[src/rtl/seg7_logger_pkg.sv]
// Shared definitions for the 7-segment time logger: segment patterns, FSM states, entry record.
// Latency: n/a (types and constants only).
// Backpressure: n/a.
// Build option: SEG7_LOGGER_SEQNUM_EN widens stored entries to carry an 8-bit sequence number.
package seg7_logger_pkg;

  // Active-low segment patterns, bit0 = segment a.
  localparam logic [6:0] SEG_0     = 7'h40;
  localparam logic [6:0] SEG_1     = 7'h79;
  localparam logic [6:0] SEG_2     = 7'h24;
  localparam logic [6:0] SEG_3     = 7'h30;
  localparam logic [6:0] SEG_4     = 7'h19;
  localparam logic [6:0] SEG_5     = 7'h12;
  localparam logic [6:0] SEG_6     = 7'h02;
  localparam logic [6:0] SEG_7     = 7'h78;
  localparam logic [6:0] SEG_8     = 7'h00;
  localparam logic [6:0] SEG_9     = 7'h10;
  localparam logic [6:0] SEG_BLANK = 7'h7F;

  localparam logic [3:0] BLANK_DIGIT = 4'hF;

  typedef enum logic [1:0] {
    ST_IDLE   = 2'd0,
    ST_SETTLE = 2'd1,
    ST_COMMIT = 2'd2
  } state_t;

  typedef struct packed {
    logic [3:0] min_h;
    logic [3:0] min_l;
    logic [3:0] sec_h;
    logic [3:0] sec_l;
  } entry_t;

`ifdef SEG7_LOGGER_SEQNUM_EN
  localparam int ENTRY_W = 24;
`else
  localparam int ENTRY_W = 16;
`endif

endpackage

[src/rtl/seg7_decode.sv]
// Decodes one active-low 7-segment digit back to BCD (blank -> 4'hF); flags unknown patterns.
// Latency: combinational.
// Backpressure: none.
// Ports: i_seg (7b segments), o_digit (4b BCD or BLANK_DIGIT), o_valid (pattern recognised).
module seg7_decode
  import seg7_logger_pkg::*;
(
  input  logic [6:0] i_seg,
  output logic [3:0] o_digit,
  output logic       o_valid
);

  always_comb begin
    o_digit = 4'h0;
    o_valid = 1'b1;
    case (i_seg)
      SEG_0:     o_digit = 4'd0;
      SEG_1:     o_digit = 4'd1;
      SEG_2:     o_digit = 4'd2;
      SEG_3:     o_digit = 4'd3;
      SEG_4:     o_digit = 4'd4;
      SEG_5:     o_digit = 4'd5;
      SEG_6:     o_digit = 4'd6;
      SEG_7:     o_digit = 4'd7;
      SEG_8:     o_digit = 4'd8;
      SEG_9:     o_digit = 4'd9;
      SEG_BLANK: o_digit = BLANK_DIGIT;
      default:   o_valid = 1'b0;
    endcase
  end

endmodule

[src/rtl/seg7_time_logger.sv]
// Snoops MM:SS HEX wires, debounces each new displayed time and logs it into a show-ahead FIFO.
// Latency: stable input to rd_valid is STABLE_CYCLES+2 clocks; pop takes effect at the clock edge.
// Backpressure: none on HEX; commits arriving while full (without a same-cycle pop) are dropped and flag overflow.
// Ports: clk, RST (sync, active-high), HEX0..HEX3 (SecL, SecH, MinL, MinH), rd_en;
//        rd_valid, rd_data, count, full, overflow (sticky), bad_pattern (sticky).
// Build option: SEG7_LOGGER_SEQNUM_EN adds an 8-bit commit sequence number in rd_data[23:16].
module seg7_time_logger
  import seg7_logger_pkg::*;
#(
  parameter int STABLE_CYCLES = 4,
  parameter int DEPTH         = 8
) (
  input  logic                     clk,
  input  logic                     RST,
  input  logic [6:0]               HEX0,
  input  logic [6:0]               HEX1,
  input  logic [6:0]               HEX2,
  input  logic [6:0]               HEX3,
  input  logic                     rd_en,
  output logic                     rd_valid,
  output logic [ENTRY_W-1:0]       rd_data,
  output logic [$clog2(DEPTH):0]   count,
  output logic                     full,
  output logic                     overflow,
  output logic                     bad_pattern
);

  localparam int AW = $clog2(DEPTH);
  localparam int CW = AW + 1;
  localparam logic [CW-1:0] DEPTH_C = CW'(DEPTH);
  localparam logic [7:0]    STAB_C  = 8'(STABLE_CYCLES);

  // ---------------- input stage ----------------
  // Reset to the 00:00 pattern so the idle display right after reset matches r_last.
  logic [27:0] r_hex;
  always_ff @(posedge clk) begin
    if (RST) r_hex <= {SEG_0, SEG_0, SEG_0, SEG_0};
    else     r_hex <= {HEX3, HEX2, HEX1, HEX0};
  end

  entry_t     w_sample;
  logic [3:0] w_dvalid;

  for (genvar g = 0; g < 4; g++) begin : g_dec
    seg7_decode u_dec (
      .i_seg   (r_hex[7*g +: 7]),
      .o_digit (w_sample[4*g +: 4]),
      .o_valid (w_dvalid[g])
    );
  end

  logic w_valid;
  assign w_valid = &w_dvalid;

  // ---------------- FSM ----------------
  state_t     r_state, w_next;
  entry_t     r_cand, r_last;
  logic [7:0] r_stab;
  logic [7:0] w_stab_inc;
  logic       w_same_cand, w_same_last;
  logic       w_load_cand, w_inc_stab, w_commit;

  assign w_stab_inc  = r_stab + 8'd1;
  assign w_same_cand = (w_sample == r_cand);
  assign w_same_last = (w_sample == r_last);

  always_ff @(posedge clk) begin
    if (RST) r_state <= ST_IDLE;
    else     r_state <= w_next;
  end

  always_comb begin
    w_next = r_state;
    case (r_state)
      ST_IDLE:   if (w_valid && !w_same_last) w_next = ST_SETTLE;
      ST_SETTLE: begin
        if (!w_valid || w_same_last)              w_next = ST_IDLE;
        else if (w_same_cand && w_stab_inc == STAB_C) w_next = ST_COMMIT;
      end
      ST_COMMIT: w_next = ST_IDLE;
      default:   w_next = ST_IDLE;
    endcase
  end

  always_comb begin
    w_load_cand = 1'b0;
    w_inc_stab  = 1'b0;
    w_commit    = 1'b0;
    case (r_state)
      ST_IDLE:   w_load_cand = w_valid && !w_same_last;
      ST_SETTLE: begin
        if (w_valid && !w_same_last) begin
          if (w_same_cand) w_inc_stab  = 1'b1;
          else             w_load_cand = 1'b1;
        end
      end
      ST_COMMIT: w_commit = 1'b1;
      default:   ;
    endcase
  end

  always_ff @(posedge clk) begin
    if (RST) begin
      r_cand <= '0;
      r_stab <= 8'd0;
      r_last <= '0;
    end else begin
      if (w_load_cand) begin
        r_cand <= w_sample;
        r_stab <= 8'd1;
      end else if (w_inc_stab) begin
        r_stab <= w_stab_inc;
      end
      if (w_commit) r_last <= r_cand;
    end
  end

  // ---------------- FIFO ----------------
  logic [ENTRY_W-1:0] r_mem [DEPTH];
  logic [AW-1:0]      r_wr_ptr, r_rd_ptr;
  logic [CW-1:0]      r_count;
  logic [ENTRY_W-1:0] w_wr_dat;
  logic               w_full, w_pop, w_push, w_drop;

`ifdef SEG7_LOGGER_SEQNUM_EN
  // Counts every commit, dropped ones included, so readers can spot gaps.
  logic [7:0] r_seq;
  always_ff @(posedge clk) begin
    if (RST)           r_seq <= 8'd0;
    else if (w_commit) r_seq <= r_seq + 8'd1;
  end
  assign w_wr_dat = {r_seq, r_cand};
`else
  assign w_wr_dat = r_cand;
`endif

  assign w_full = (r_count == DEPTH_C);
  assign w_pop  = rd_en && (r_count != '0);
  // A pop in the same cycle frees the slot, so a commit into a full FIFO still lands.
  assign w_push = w_commit && (!w_full || w_pop);
  assign w_drop = w_commit && w_full && !w_pop;

  always_ff @(posedge clk) begin
    if (w_push) r_mem[r_wr_ptr] <= w_wr_dat;
  end

  always_ff @(posedge clk) begin
    if (RST) begin
      r_wr_ptr    <= '0;
      r_rd_ptr    <= '0;
      r_count     <= '0;
      overflow    <= 1'b0;
      bad_pattern <= 1'b0;
    end else begin
      if (w_push) r_wr_ptr <= r_wr_ptr + AW'(1);
      if (w_pop)  r_rd_ptr <= r_rd_ptr + AW'(1);
      case ({w_push, w_pop})
        2'b10:   r_count <= r_count + CW'(1);
        2'b01:   r_count <= r_count - CW'(1);
        default: ;
      endcase
      if (w_drop)   overflow    <= 1'b1;
      if (!w_valid) bad_pattern <= 1'b1;
    end
  end

  assign rd_valid = (r_count != '0);
  assign rd_data  = r_mem[r_rd_ptr];
  assign count    = r_count;
  assign full     = w_full;

endmodule

[config.mk]
export PLATFORM = ihp-sg13g2
export DESIGN_NAME = seg7_time_logger
export DESIGN_NICKNAME = d
export VERILOG_FILES = /design/src/rtl/seg7_logger_pkg.sv /design/src/rtl/seg7_decode.sv /design/src/rtl/seg7_time_logger.sv
export SDC_FILE = /design/constraint.sdc
export NUM_CORES = 1
export LEC_CHECK = 0
export BUFFER_PORTS_ARGS = -buffer_cell sg13g2_buf_2
export CAP_MARGIN = 20
export CORE_AREA = 18 18 212 215
export CTS_BUF_LIST = sg13g2_buf_8
export DETAILED_ROUTE_END_ITERATION = 10
export DIE_AREA = 0 0 230 233
export GPL_TIMING_DRIVEN = 1
export PLACE_DENSITY = 0.79
export RECOVER_POWER = 100
export SYNTH_ARGS = -nofsm -noshare
export SYNTH_HDL_FRONTEND = slang
export SYNTH_SLANG_ARGS = --single-unit
[constraint.sdc]
create_clock -name clk -period 1.8 [get_ports clk]
set_input_delay 0.27 -clock clk [delete_from_list [all_inputs] [get_ports clk]]
set_output_delay 0.27 -clock clk [all_outputs]
set_load 0.1 [all_outputs]
==> metrics.cfg, run 1 <==
[status]
outcome = complete, but fails checks
violations = negative setup slack

[setup_path]
worstPathArrival_ns = 2.02
cp.required_ns = 1.96
cp_num_cells = 12
crit_path_start_kind = flip-flop
path_max_fanout = 5
ff2ff_setup_slack_ns = -0.07
crit_type = reg2reg
path_delay_family = compound AO/OA/AOI/OAI gates
crit_path_frequent_cell = buf_1
end_kind = flip-flop
cp_cell_sequence = and3_1, a22oi_1, buf_1, xnor2_1, a221oi_1, nand4_1, nor4_2, buf_2, a21oi_2, buf_1, o21ai_1, a21o_1
critPathMaxStageDelay_ns = 0.23
slowest_stage = dfrbpq_1
reg2reg_depth = 12
cp_num_buf_inv = 3

[placement]
dpl.hpwl_um = 26470
placed_area_um2 = 22620
gp_congestion = 0.5077
port_buffers = 54
dpl.cell_count = 1308

[clocking]
cts_hold_buf = 0
root_buffer = buf_8
cts.clk_slew.worst_paths_ns = 0.04
clk_path_buf_depth = 3
cts_tree = built
numCtsBuffers = 32
cts.sinks = 213
cts_htree_levels = 2
clk_latency_ns = 0.28

[power_and_ir_drop]
p_total_uw = 9536
peakVddDrop_uv = 7355
power_density_nw_per_um2 = 398.8
p_leak_uw = 0.9761

[floorplanning]
coreArea_um2 = 37290
start_util_pct = 55.88
fp.dieH_um = 233
nWellTaps = 0
row_count = 51
pin_count = 55
die_area_um2 = 53590
die_x_um = 230

[final_layout]
finish.instance_area_um2 = 23910
antenna_cells = 0
syn2layout_area_growth_pct = 14.74
final_util_pct = 64.12
final_cells = 1370
nets = 1400
layout-drive-gt1-share_pct = 13.80

[routing]
dr.pass1.iters = 4
via_count = 8033
viasPerCell = 5.864
wirelength_um = 35000
drc = 0
wl_metal3_um = 14270
ant_nets = 0
wl_metal2_um = 19710
routedWlPerCell_um = 25.54
drtIter0Drc = 507
wl_metal4_um = 1018

[grt]
gr-usage-all-layers_pct = 8.436
grt_pass1_wl_um = 54520
antenna_found_initial = 0
top_usage_layer = Metal2
grt_max_degree = 9
metal2_usage_pct = 21.68
grt_use_metal3_pct = 12.70
grt-ovfl-total = 0
grtUsagemetal4_pct = 0.2076
first_global_vias = 8188

[run]
max_cap_viol_count = 0

[min_path]
hp-class = in2reg
min_path_cells = 2

[sta]
whs_ns = 0.1460
setup_violations = 18
skew_ns = 0.01424
slew_headroom_pct = 82.84
hold_viol = 0
drv_fanout = 0
tightest_slew_ns = 0.4304
worst_slack_ns = -0.06919
slew_viol_final = 0
period_needed_ns = 1.869
fmax_ghz = 0.5350
finalCritPeriodShare_pct = 103.8
rsz0062_at_grt = yes

[synthesis]
synth_cell_type_count = 40
yosys-top-cells-area = dfrbpq_1 (50%), mux2_1 (13%), mux4_1 (5.9%)
yosys_warnings = 1
netlist_area_um2 = 20840
synth_flop_cell = dfrbpq_1
synth_cells = 1014
yosysTopAreaCell = dfrbpq_1
synth_area_per_cell_um2 = 20.55
yosysTopAreaCellShare_pct = 50.07
seq_area_frac_synth_pct = 50.07
synth.ff_latch_count = 213

-- worst register-to-register path, stage delays in order, from the launching register on --
cell and delay [ns]:
dfrbpq_1 0.23, and3_1 0.17, a22oi_1 0.16, buf_1 0.12, xnor2_1 0.09, a221oi_1 0.12, nand4_1 0.17, nor4_2 0.19
buf_2 0.12, a21oi_2 0.10, buf_1 0.10, o21ai_1 0.05, a21o_1 0.14
-- state kept, by name (all words and copies together) (netlist names), named ones only --
| register | cells |
|---|---|
| bad_pattern | 1 |
| r_wr_ptr | 3 |
| r_stab | 8 |
| r_mem | 128 |
| r_last | 16 |
| overflow | 1 |
| r_rd_ptr | 3 |
| r_cand | 16 |
| r_hex | 28 |
| r_state | 2 |
| count | 4 |
-- report_power, final --
group          switching [uW]  total [uW]  internal (uW)
sequential               50.2        6520           6470
clock                    1140        2500           1350
combinational             308         522            214
total                    1500        9540           8040
-- timing repair --
item                       4_1_cts  5_1_grt
setup buffers                    8       20
resized for setup               13       54
pin swaps                       11       30
setup endpoints to repair       26       38
-- per-stage QoR --
stage,setup TNS [ns],setup slack [ns]
floorplan,0,0.04368
global placement,-0.2907,-0.04795
detailed placement,-0.8189,-0.08938
CTS,0,0.001780
global route,-4.508,-0.1607
finish,-0.5569,-0.06919
-- synthesized netlist by cell type (19+ instances only) --
| cell type | n |
|---|---|
| mux4_1 | 32 |
| a21oi_1 | 44 |
| o21ai_1 | 22 |
| dfrbpq_1 | 213 |
| and2_1 | 19 |
| nand4_1 | 19 |
| buf_8 | 25 |
| buf_2 | 22 |
| nor2b_1 | 46 |
| xnor2_1 | 22 |
| inv_1 | 24 |
| nand3_1 | 26 |
| nor2_1 | 55 |
| buf_1 | 40 |
| nand2_1 | 58 |
| nor3_1 | 40 |
| mux2_1 | 154 |
-- placed cells by master, fill, tap and decap left out, drive strengths merged --
cell type	netlist	final
buf	105	247
tiehi	1	213
dfrbpq	213	213
mux2	154	154
nand2	58	58
nor2	57	57
a21oi	50	50
nor3	48	48
nor2b	46	46
mux4	32	32
nand3	26	26
inv	24	26
o21ai	22	22
xnor2	22	22
nand4	19	19
and2	19	19
nand2b	14	14
xor2	13	13
or2	13	13
and3	12	12
a22oi	12	12
nor4	11	11
and4	9	9
a221oi	8	8
or3	8	8
nand3b	6	6
or4	6	6
a21o	6	6
-- worst paths after layout --
path             from         to
max          r_hex[7]  r_stab[1]
min           HEX1[2]   r_hex[9]
max reg2reg  r_hex[7]  r_stab[1]
min reg2reg  overflow   overflow
-- cell type report --
type / count / area [um2]
multi-input cells: 671 / 9036
clock inverters: 2 / 12.70
inverters: 24 / 130.6
repair buffers: 214 / 1947
flip-flops and latches: 213 / 10460
fillers: 1768 / 13380
tie cells: 213 / 1546
clock buffers: 33 / 778.4
-- metal layers --
| metal | vias up | share of wire (%) |
|---|---|---|
| Metal1 | 4269 | - |
| Metal2 | 3591 | 56 |
| Metal3 | 173 | 41 |
| Metal4 | 0 | 2.9 |
| Metal5 | - | 0 |
-- kinds of logic after synthesis --
family                 count (synthesis)  synth area share (%)
AO/OA/AOI/OAI                         98                 4.847
buffers and inverters                129                 7.357
AND/OR/NAND/NOR                      352                 15.99
multiplexers                         186                 19.26
flip-flops                           213                 50.07
other                                  1               0.03483
XOR/XNOR                              35                 2.438
Note: power is estimated with default switching activity, not from simulation.
==> run 2, diff against run 1 <==
--- a/config.mk
+++ b/config.mk
@@ -7,10 +7,10 @@
 export LEC_CHECK = 0
 export BUFFER_PORTS_ARGS = -buffer_cell sg13g2_buf_2
 export CAP_MARGIN = 20
-export CORE_AREA = 18 18 212 215
+export CORE_AREA = 18 18 206 209
 export CTS_BUF_LIST = sg13g2_buf_8
 export DETAILED_ROUTE_END_ITERATION = 10
-export DIE_AREA = 0 0 230 233
+export DIE_AREA = 0 0 224 227
 export GPL_TIMING_DRIVEN = 1
 export PLACE_DENSITY = 0.79
 export RECOVER_POWER = 100
==> constraint.sdc (replaced) <==
create_clock -name clk -period 2.4 [get_ports clk]
set_input_delay 0.36 -clock clk [delete_from_list [all_inputs] [get_ports clk]]
set_output_delay 0.36 -clock clk [all_outputs]
set_load 0.1 [all_outputs]
==> metrics.cfg, run 2 (synthesis gave the netlist of run 1 again) <==
[status]
outcome = finished clean

[setup_path]
path_max_fanout = 8  ; +3
reg2reg_depth = 10  ; -2
path_delay_family = simple AND/OR/NAND/NOR gates
cp_num_cells = 10  ; -2
slowest_stage = a221oi_1
crit_type = reg2reg
worstPathArrival_ns = 2.29  ; +0.27 ns
cp_num_buf_inv = 1  ; -2
ff2ff_setup_slack_ns = 0.27  ; +0.34 ns
critPathMaxStageDelay_ns = 0.28  ; +0.05 ns
crit_path_frequent_cell = nor2_1
cp_cell_sequence = nor2_1, nand3b_1, nor2_1, xnor2_1, a221oi_1, nor4_2, a21o_1, nor2_2, buf_1, mux2_1
cp.required_ns = 2.55  ; +0.59 ns
crit_path_start_kind = flip-flop
end_kind = flip-flop

[final_layout]
final_cell_mix = dfrbpq_1 (213), tiehi (213), mux2_1 (154)
nets = 1331  ; -4.9%
final_cells = 1300  ; -5.1%
largest_register_ffs = 128  ; unchanged
syn2layout_area_growth_pct = 9.673
layout-drive-gt1-share_pct = 6.385  ; -7.4 points
antenna_cells = 0  ; unchanged
largest-register = r_mem
top_regs = r_mem x128, r_hex x28

[sta]
tightest_slew_ns = 0.4658  ; +0.03543 ns
drv_fanout = 0  ; unchanged
skew_ns = 0.01513  ; +0.0008928 ns
rsz0062_at_grt = no
finalSetupTns_ns = 0  ; +0.5569 ns
finalCritPeriodShare_pct = 88.90  ; -15 points
worst_slack_ns = 0.2663  ; +0.3355 ns
setup_violations = 0  ; -18
period_needed_ns = 2.134  ; +0.2645 ns
fmax_ghz = 0.4687  ; -12%
slew_headroom_pct = 81.42  ; -1.4 points
whs_ns = 0.2373  ; +0.09133 ns
slew_viol_final = 0  ; unchanged
hold_viol = 0  ; unchanged

[clocking]
cts_resized = 0  ; -13
clk_latency_ns = 0.28  ; about the same
cts_setup_buffers = 0  ; -8
root_buffer = buf_8
cts_tree = built
cts_hold_buf = 0  ; unchanged
numCtsBuffers = 32  ; unchanged
cts.clk_slew.worst_paths_ns = 0.03  ; about the same
clk_path_buf_depth = 3  ; unchanged
cts.sinks = 213  ; unchanged
cts_htree_levels = 2  ; unchanged

[floorplanning]
start_util_pct = 58.75  ; +2.9 points
row_count = 50  ; -2.0%
nWellTaps = 0  ; unchanged
fp.dieH_um = 227  ; -2.6%
coreArea_um2 = 35470  ; -4.9%
die_x_um = 224  ; -2.6%
pin_count = 55  ; unchanged
die_area_um2 = 50850  ; -5.1%

[grt]
first_global_vias = 8010  ; -2.2%
antenna_found_initial = 0  ; unchanged
grt_max_degree = 9  ; unchanged
grt_pass1_wl_um = 51860  ; -4.9%
grt-ovfl-total = 0  ; unchanged
gr-usage-all-layers_pct = 8.467  ; +0.031 points

[power_and_ir_drop]
peakVddDrop_uv = 4516  ; -39%
pwr-share-seq_pct = 68.5  ; about the same
power_frac_comb_pct = 5.0  ; -0.5 points
p_sw_uw = 1101  ; -27%
switching_share_pct = 15.44  ; -0.27 points
p_int_uw = 6027  ; -25%
power_density_nw_per_um2 = 311.9  ; -22%
p_clk_share_pct = 26.5  ; +0.3 points
p_leak_uw = 0.8994  ; -7.9%

[placement]
dpl.hpwl_um = 25440  ; -3.9%
place_ws_ns = 0.2908  ; +0.3802 ns
gp_congestion = 0.4971  ; -2.1%
dpl.cell_count = 1266  ; -3.2%
port_buffers = 54  ; unchanged

[routing]
via_count = 7649  ; -4.8%
ant_nets = 0  ; unchanged
drtIter0Drc = 333  ; -34%
drc = 0  ; unchanged
routedWlPerCell_um = 24.97  ; -2.2%
viasPerCell = 5.884  ; +0.35%
dr.pass1.iters = 4  ; unchanged
wirelength_um = 32460  ; -7.2%

[min_path]
min_path_cells = 2  ; unchanged
hp-class = in2reg

[run]
max_cap_viol_count = 0  ; unchanged

[run 2: cell count changes in the layout (fill, tap and decap cells not counted), moves of 12 or more]
cell and change:
a21oi_1 +15, a21oi_2 -15, buf_1 -15, buf_2 -36, buf_8 -14, dfrbpq_1 +15
dfrbpq_2 -15, nor3_1 +12, nor3_2 -12
[run 2: cell type report]
| type | instances | area (um2) |
|---|---|---|
| Clock buffer | 34 | 802.0 |
| Tie cell | 213 | 1546 |
| Inverter | 24 | 130.6 |
| Timing Repair Buffer | 145 | 1114 |
| Sequential cell | 213 | 10430 |
| Fill cell | 1736 | 12620 |
| Multi-Input combinational cell | 671 | 8829 |
[run 2: path summary, 6_finish.rpt]
check,start,to
worst max register to register,r_hex[26],r_cand[12]
worst min register to register,overflow,overflow
worst max-delay path,r_hex[26],r_cand[12]
worst min-delay path,HEX2[2],r_hex[16]
[run 2: power groups by stage]
stage               Clock [uW]  Combinational (uW)  Sequential (uW)
global route              2030                 390             4880
detailed placement           0                 353             4930
CTS                       1920                 354             4880
floorplan                    0                 313             4930
finish                    1890                 354             4880
global placement             0                 348             4930
[run 2: routing by layer]
layer | vias up | global-route usage, % | routed length (um)
Metal3 | 125 | 12.17 | 13020
Metal2 | 3406 | 22.89 | 18410
Metal4 | 4 | 0.1131 | 1032
Metal1 | 4114 | - | -
Metal5 | - | 0 | 2
[run 2: stage by stage]
step           power [uW]  instance area [um2]  util [%]
3_5_place_dp         5283                22140     62.42
2_1_floorplan        5243                22380         -
4_1_cts              7154                22940     64.68
6_report             7128                22860     64.43
5_1_grt              7308                22860     64.43
3_3_place_gp         5277                22140     62.42
==> run 3, diff against run 2 <==
--- a/config.mk
+++ b/config.mk
@@ -7,13 +7,13 @@
 export LEC_CHECK = 0
 export BUFFER_PORTS_ARGS = -buffer_cell sg13g2_buf_2
 export CAP_MARGIN = 20
-export CORE_AREA = 18 18 206 209
+export CORE_AREA = 18 18 230 233
 export CTS_BUF_LIST = sg13g2_buf_8
 export DETAILED_ROUTE_END_ITERATION = 10
-export DIE_AREA = 0 0 224 227
+export DIE_AREA = 0 0 248 251
 export GPL_TIMING_DRIVEN = 1
-export PLACE_DENSITY = 0.79
-export RECOVER_POWER = 100
+export PLACE_DENSITY = 0.64
+export RECOVER_POWER = 25
 export SYNTH_ARGS = -nofsm -noshare
 export SYNTH_HDL_FRONTEND = slang
 export SYNTH_SLANG_ARGS = --single-unit
==> metrics.cfg, run 3 (synthesis gave the netlist of run 1 again) <==
[placement]
port_buffers = 54  ; unchanged
dpl.hpwl_um = 25640  ; +0.80%
place_ws_ns = 0.2811  ; -0.009717 ns
dpl.cell_count = 1263  ; -0.24%
gp_congestion = 0.4851  ; -2.4%
placed_area_um2 = 22170  ; +0.15%

[final_layout]
top_regs = r_mem x128, r_hex x28
layout-drive-gt1-share_pct = 9.007  ; +2.6 points
nets = 1328  ; -0.23%
largest_register_ffs = 128  ; unchanged
finish.instance_area_um2 = 22960  ; +0.44%
antenna_cells = 0  ; unchanged
final_util_pct = 51.23  ; -13 points
largest-register = r_mem
final_cells = 1299  ; -0.077%
n_fill_cell = 2478  ; +43%
syn2layout_area_growth_pct = 10.15
final_cell_mix = dfrbpq_1 (213), tiehi (213), mux2_1 (154)

[clocking]
cts_setup_buffers = 0  ; unchanged
cts_hold_buf = 0  ; unchanged
numCtsBuffers = 32  ; unchanged
cts_resized = 0  ; unchanged
clk_path_buf_depth = 3  ; unchanged
cts.sinks = 213  ; unchanged
clk_latency_ns = 0.27  ; about the same
cts.clk_slew.worst_paths_ns = 0.03  ; about the same
cts_tree = built
root_buffer = buf_8
cts_htree_levels = 2  ; unchanged

[power_and_ir_drop]
peakVddDrop_uv = 2956  ; -35%
power_frac_comb_pct = 5.0  ; about the same
switching_share_pct = 15.75  ; +0.31 points
p_sw_uw = 1122  ; +1.9%
p_clk_share_pct = 26.5  ; about the same
p_int_uw = 6002  ; -0.41%
p_leak_uw = 1.475  ; +64%
power_density_nw_per_um2 = 310.4  ; -0.47%
pwr-share-seq_pct = 68.5  ; about the same

[sta]
worst_slack_ns = 0.2668  ; +0.0005350 ns
skew_ns = 0.009886  ; -0.005248 ns
slew_viol_final = 0  ; unchanged
drv_fanout = 0  ; unchanged
setup_violations = 0  ; unchanged
tightest_slew_ns = 0.5218  ; +0.05601 ns
hold_viol = 0  ; unchanged
fmax_ghz = 0.4688  ; about the same
finalCritPeriodShare_pct = 88.88  ; about the same
slew_headroom_pct = 79.19  ; -2.2 points
period_needed_ns = 2.133  ; -0.0005350 ns
finalSetupTns_ns = 0  ; unchanged
rsz0062_at_grt = no

[floorplanning]
die_x_um = 248  ; +11%
nWellTaps = 0  ; unchanged
start_util_pct = 46.51  ; -12 points
row_count = 56  ; +12%
coreArea_um2 = 44810  ; +26%
pin_count = 55  ; unchanged
die_area_um2 = 62250  ; +22%
fp.dieH_um = 251  ; +11%

[grt]
first_global_vias = 7965  ; -0.56%
grt-ovfl-total = 0  ; unchanged
grt_pass1_wl_um = 52260  ; +0.76%
antenna_found_initial = 0  ; unchanged
grt_max_degree = 9  ; unchanged
gr-usage-all-layers_pct = 7.037  ; -1.4 points

[min_path]
min_to = r_hex[16]
min_path_cells = 2  ; unchanged
min_from = HEX2[2]
hp-class = in2reg

[routing]
via_count = 7644  ; -0.065%
dr.pass1.iters = 5  ; +1
wirelength_um = 33070  ; +1.9%
drtIter0Drc = 387  ; +16%
routedWlPerCell_um = 25.46  ; +2.0%
viasPerCell = 5.885  ; about the same
drc = 0  ; unchanged
ant_nets = 0  ; unchanged

[setup_path]
cp.required_ns = 2.54  ; about the same
reg2reg_depth = 11  ; +1
r2r_start = r_hex[16]
ff2ff_setup_slack_ns = 0.27  ; about the same
end_kind = flip-flop
r2r_end = r_stab[3]
crit_type = reg2reg
crit_path_start_kind = flip-flop
worstPathArrival_ns = 2.28  ; about the same
path_max_fanout = 8  ; unchanged

[status]
outcome = finished clean

[run]
max_cap_viol_count = 0  ; unchanged

==> run 3: changes by cell type in the layout (fill, tap and decap cells not counted) <==
cell | before | now
buf_1 | 114 | 84
buf_2 | 30 | 54
a21oi_1 | 50 | 44
a21oi_2 | 0 | 6
inv_1 | 24 | 27
buf_8 | 34 | 36
a21o_1 | 6 | 5
a21o_2 | 0 | 1
or3_1 | 7 | 6
or3_2 | 1 | 2
==> run 3: per-stage QoR <==
stage | total power (uW) | hold slack, ns
final | 7125 | 0.2364
after global routing | 7330 | 0.2020
after CTS | 7166 | 0.2103
after detailed placement | 5286 | 0.2762
after global placement | 5282 | 0.2748
after floorplan | 5243 | 0.2622
==> run 3: per-layer routing <==
layer   vias up  routed length [um]  share of wire, %  global-route usage, %
Metal1     4119                   -                 -                      -
Metal2     3385               17820                54                  17.79
Metal3      137               14470                44                  11.00
Metal4        3                 766               2.3                 0.1347
Metal5        -                  16             0.048                      0
==> run 3: area by class of cell <==
type                    instances  area, um2  share of cell area [%]
inverters                      24      130.6                  0.5691
tie cells                     213       1546                   6.734
multi-input cells             671       8865                   38.62
clock inverters                 3      16.33                 0.07113
repair buffers                142       1185                   5.161
clock buffers                  33      778.4                   3.391
flip-flops and latches        213      10430                   45.46
==> run 3: worst max-delay path by stage <==
| stage | slack, ns | start | end |
|---|---|---|---|
| after floorplan | 0.15 | count[0] | r_mem[3][9] |
| after global placement | 0.35 | r_hex[16] | r_stab[7] |
| after detailed placement | 0.28 | r_hex[16] | r_stab[7] |
| after CTS | 0.27 | r_hex[16] | r_stab[7] |
| after global routing | 0.03 | r_hex[16] | r_stab[5] |
| final | 0.27 | r_hex[16] | r_stab[3] |
==> run 3: power by group through the flow <==
stage               registers, uW  logic [uW]  clock network, uW
floorplan                    4930         313                  0
detailed placement           4930         355                  0
CTS                          4880         356               1930
global route                 4880         392               2060
global placement             4930         353                  0
finish                       4880         358               1890
==> run 3: worst max-delay path, stage by stage, from the launching register on <==
cell	delay, ns
dfrbpq_1	0.21
buf_1	0.15
or2_1	0.12
nor3_1	0.04
a221oi_1	0.31
xnor2_1	0.15
a21oi_1	0.11
nand4_1	0.21
nor3_2	0.22
buf_1	0.27
a21oi_2	0.11
o21ai_1	0.10
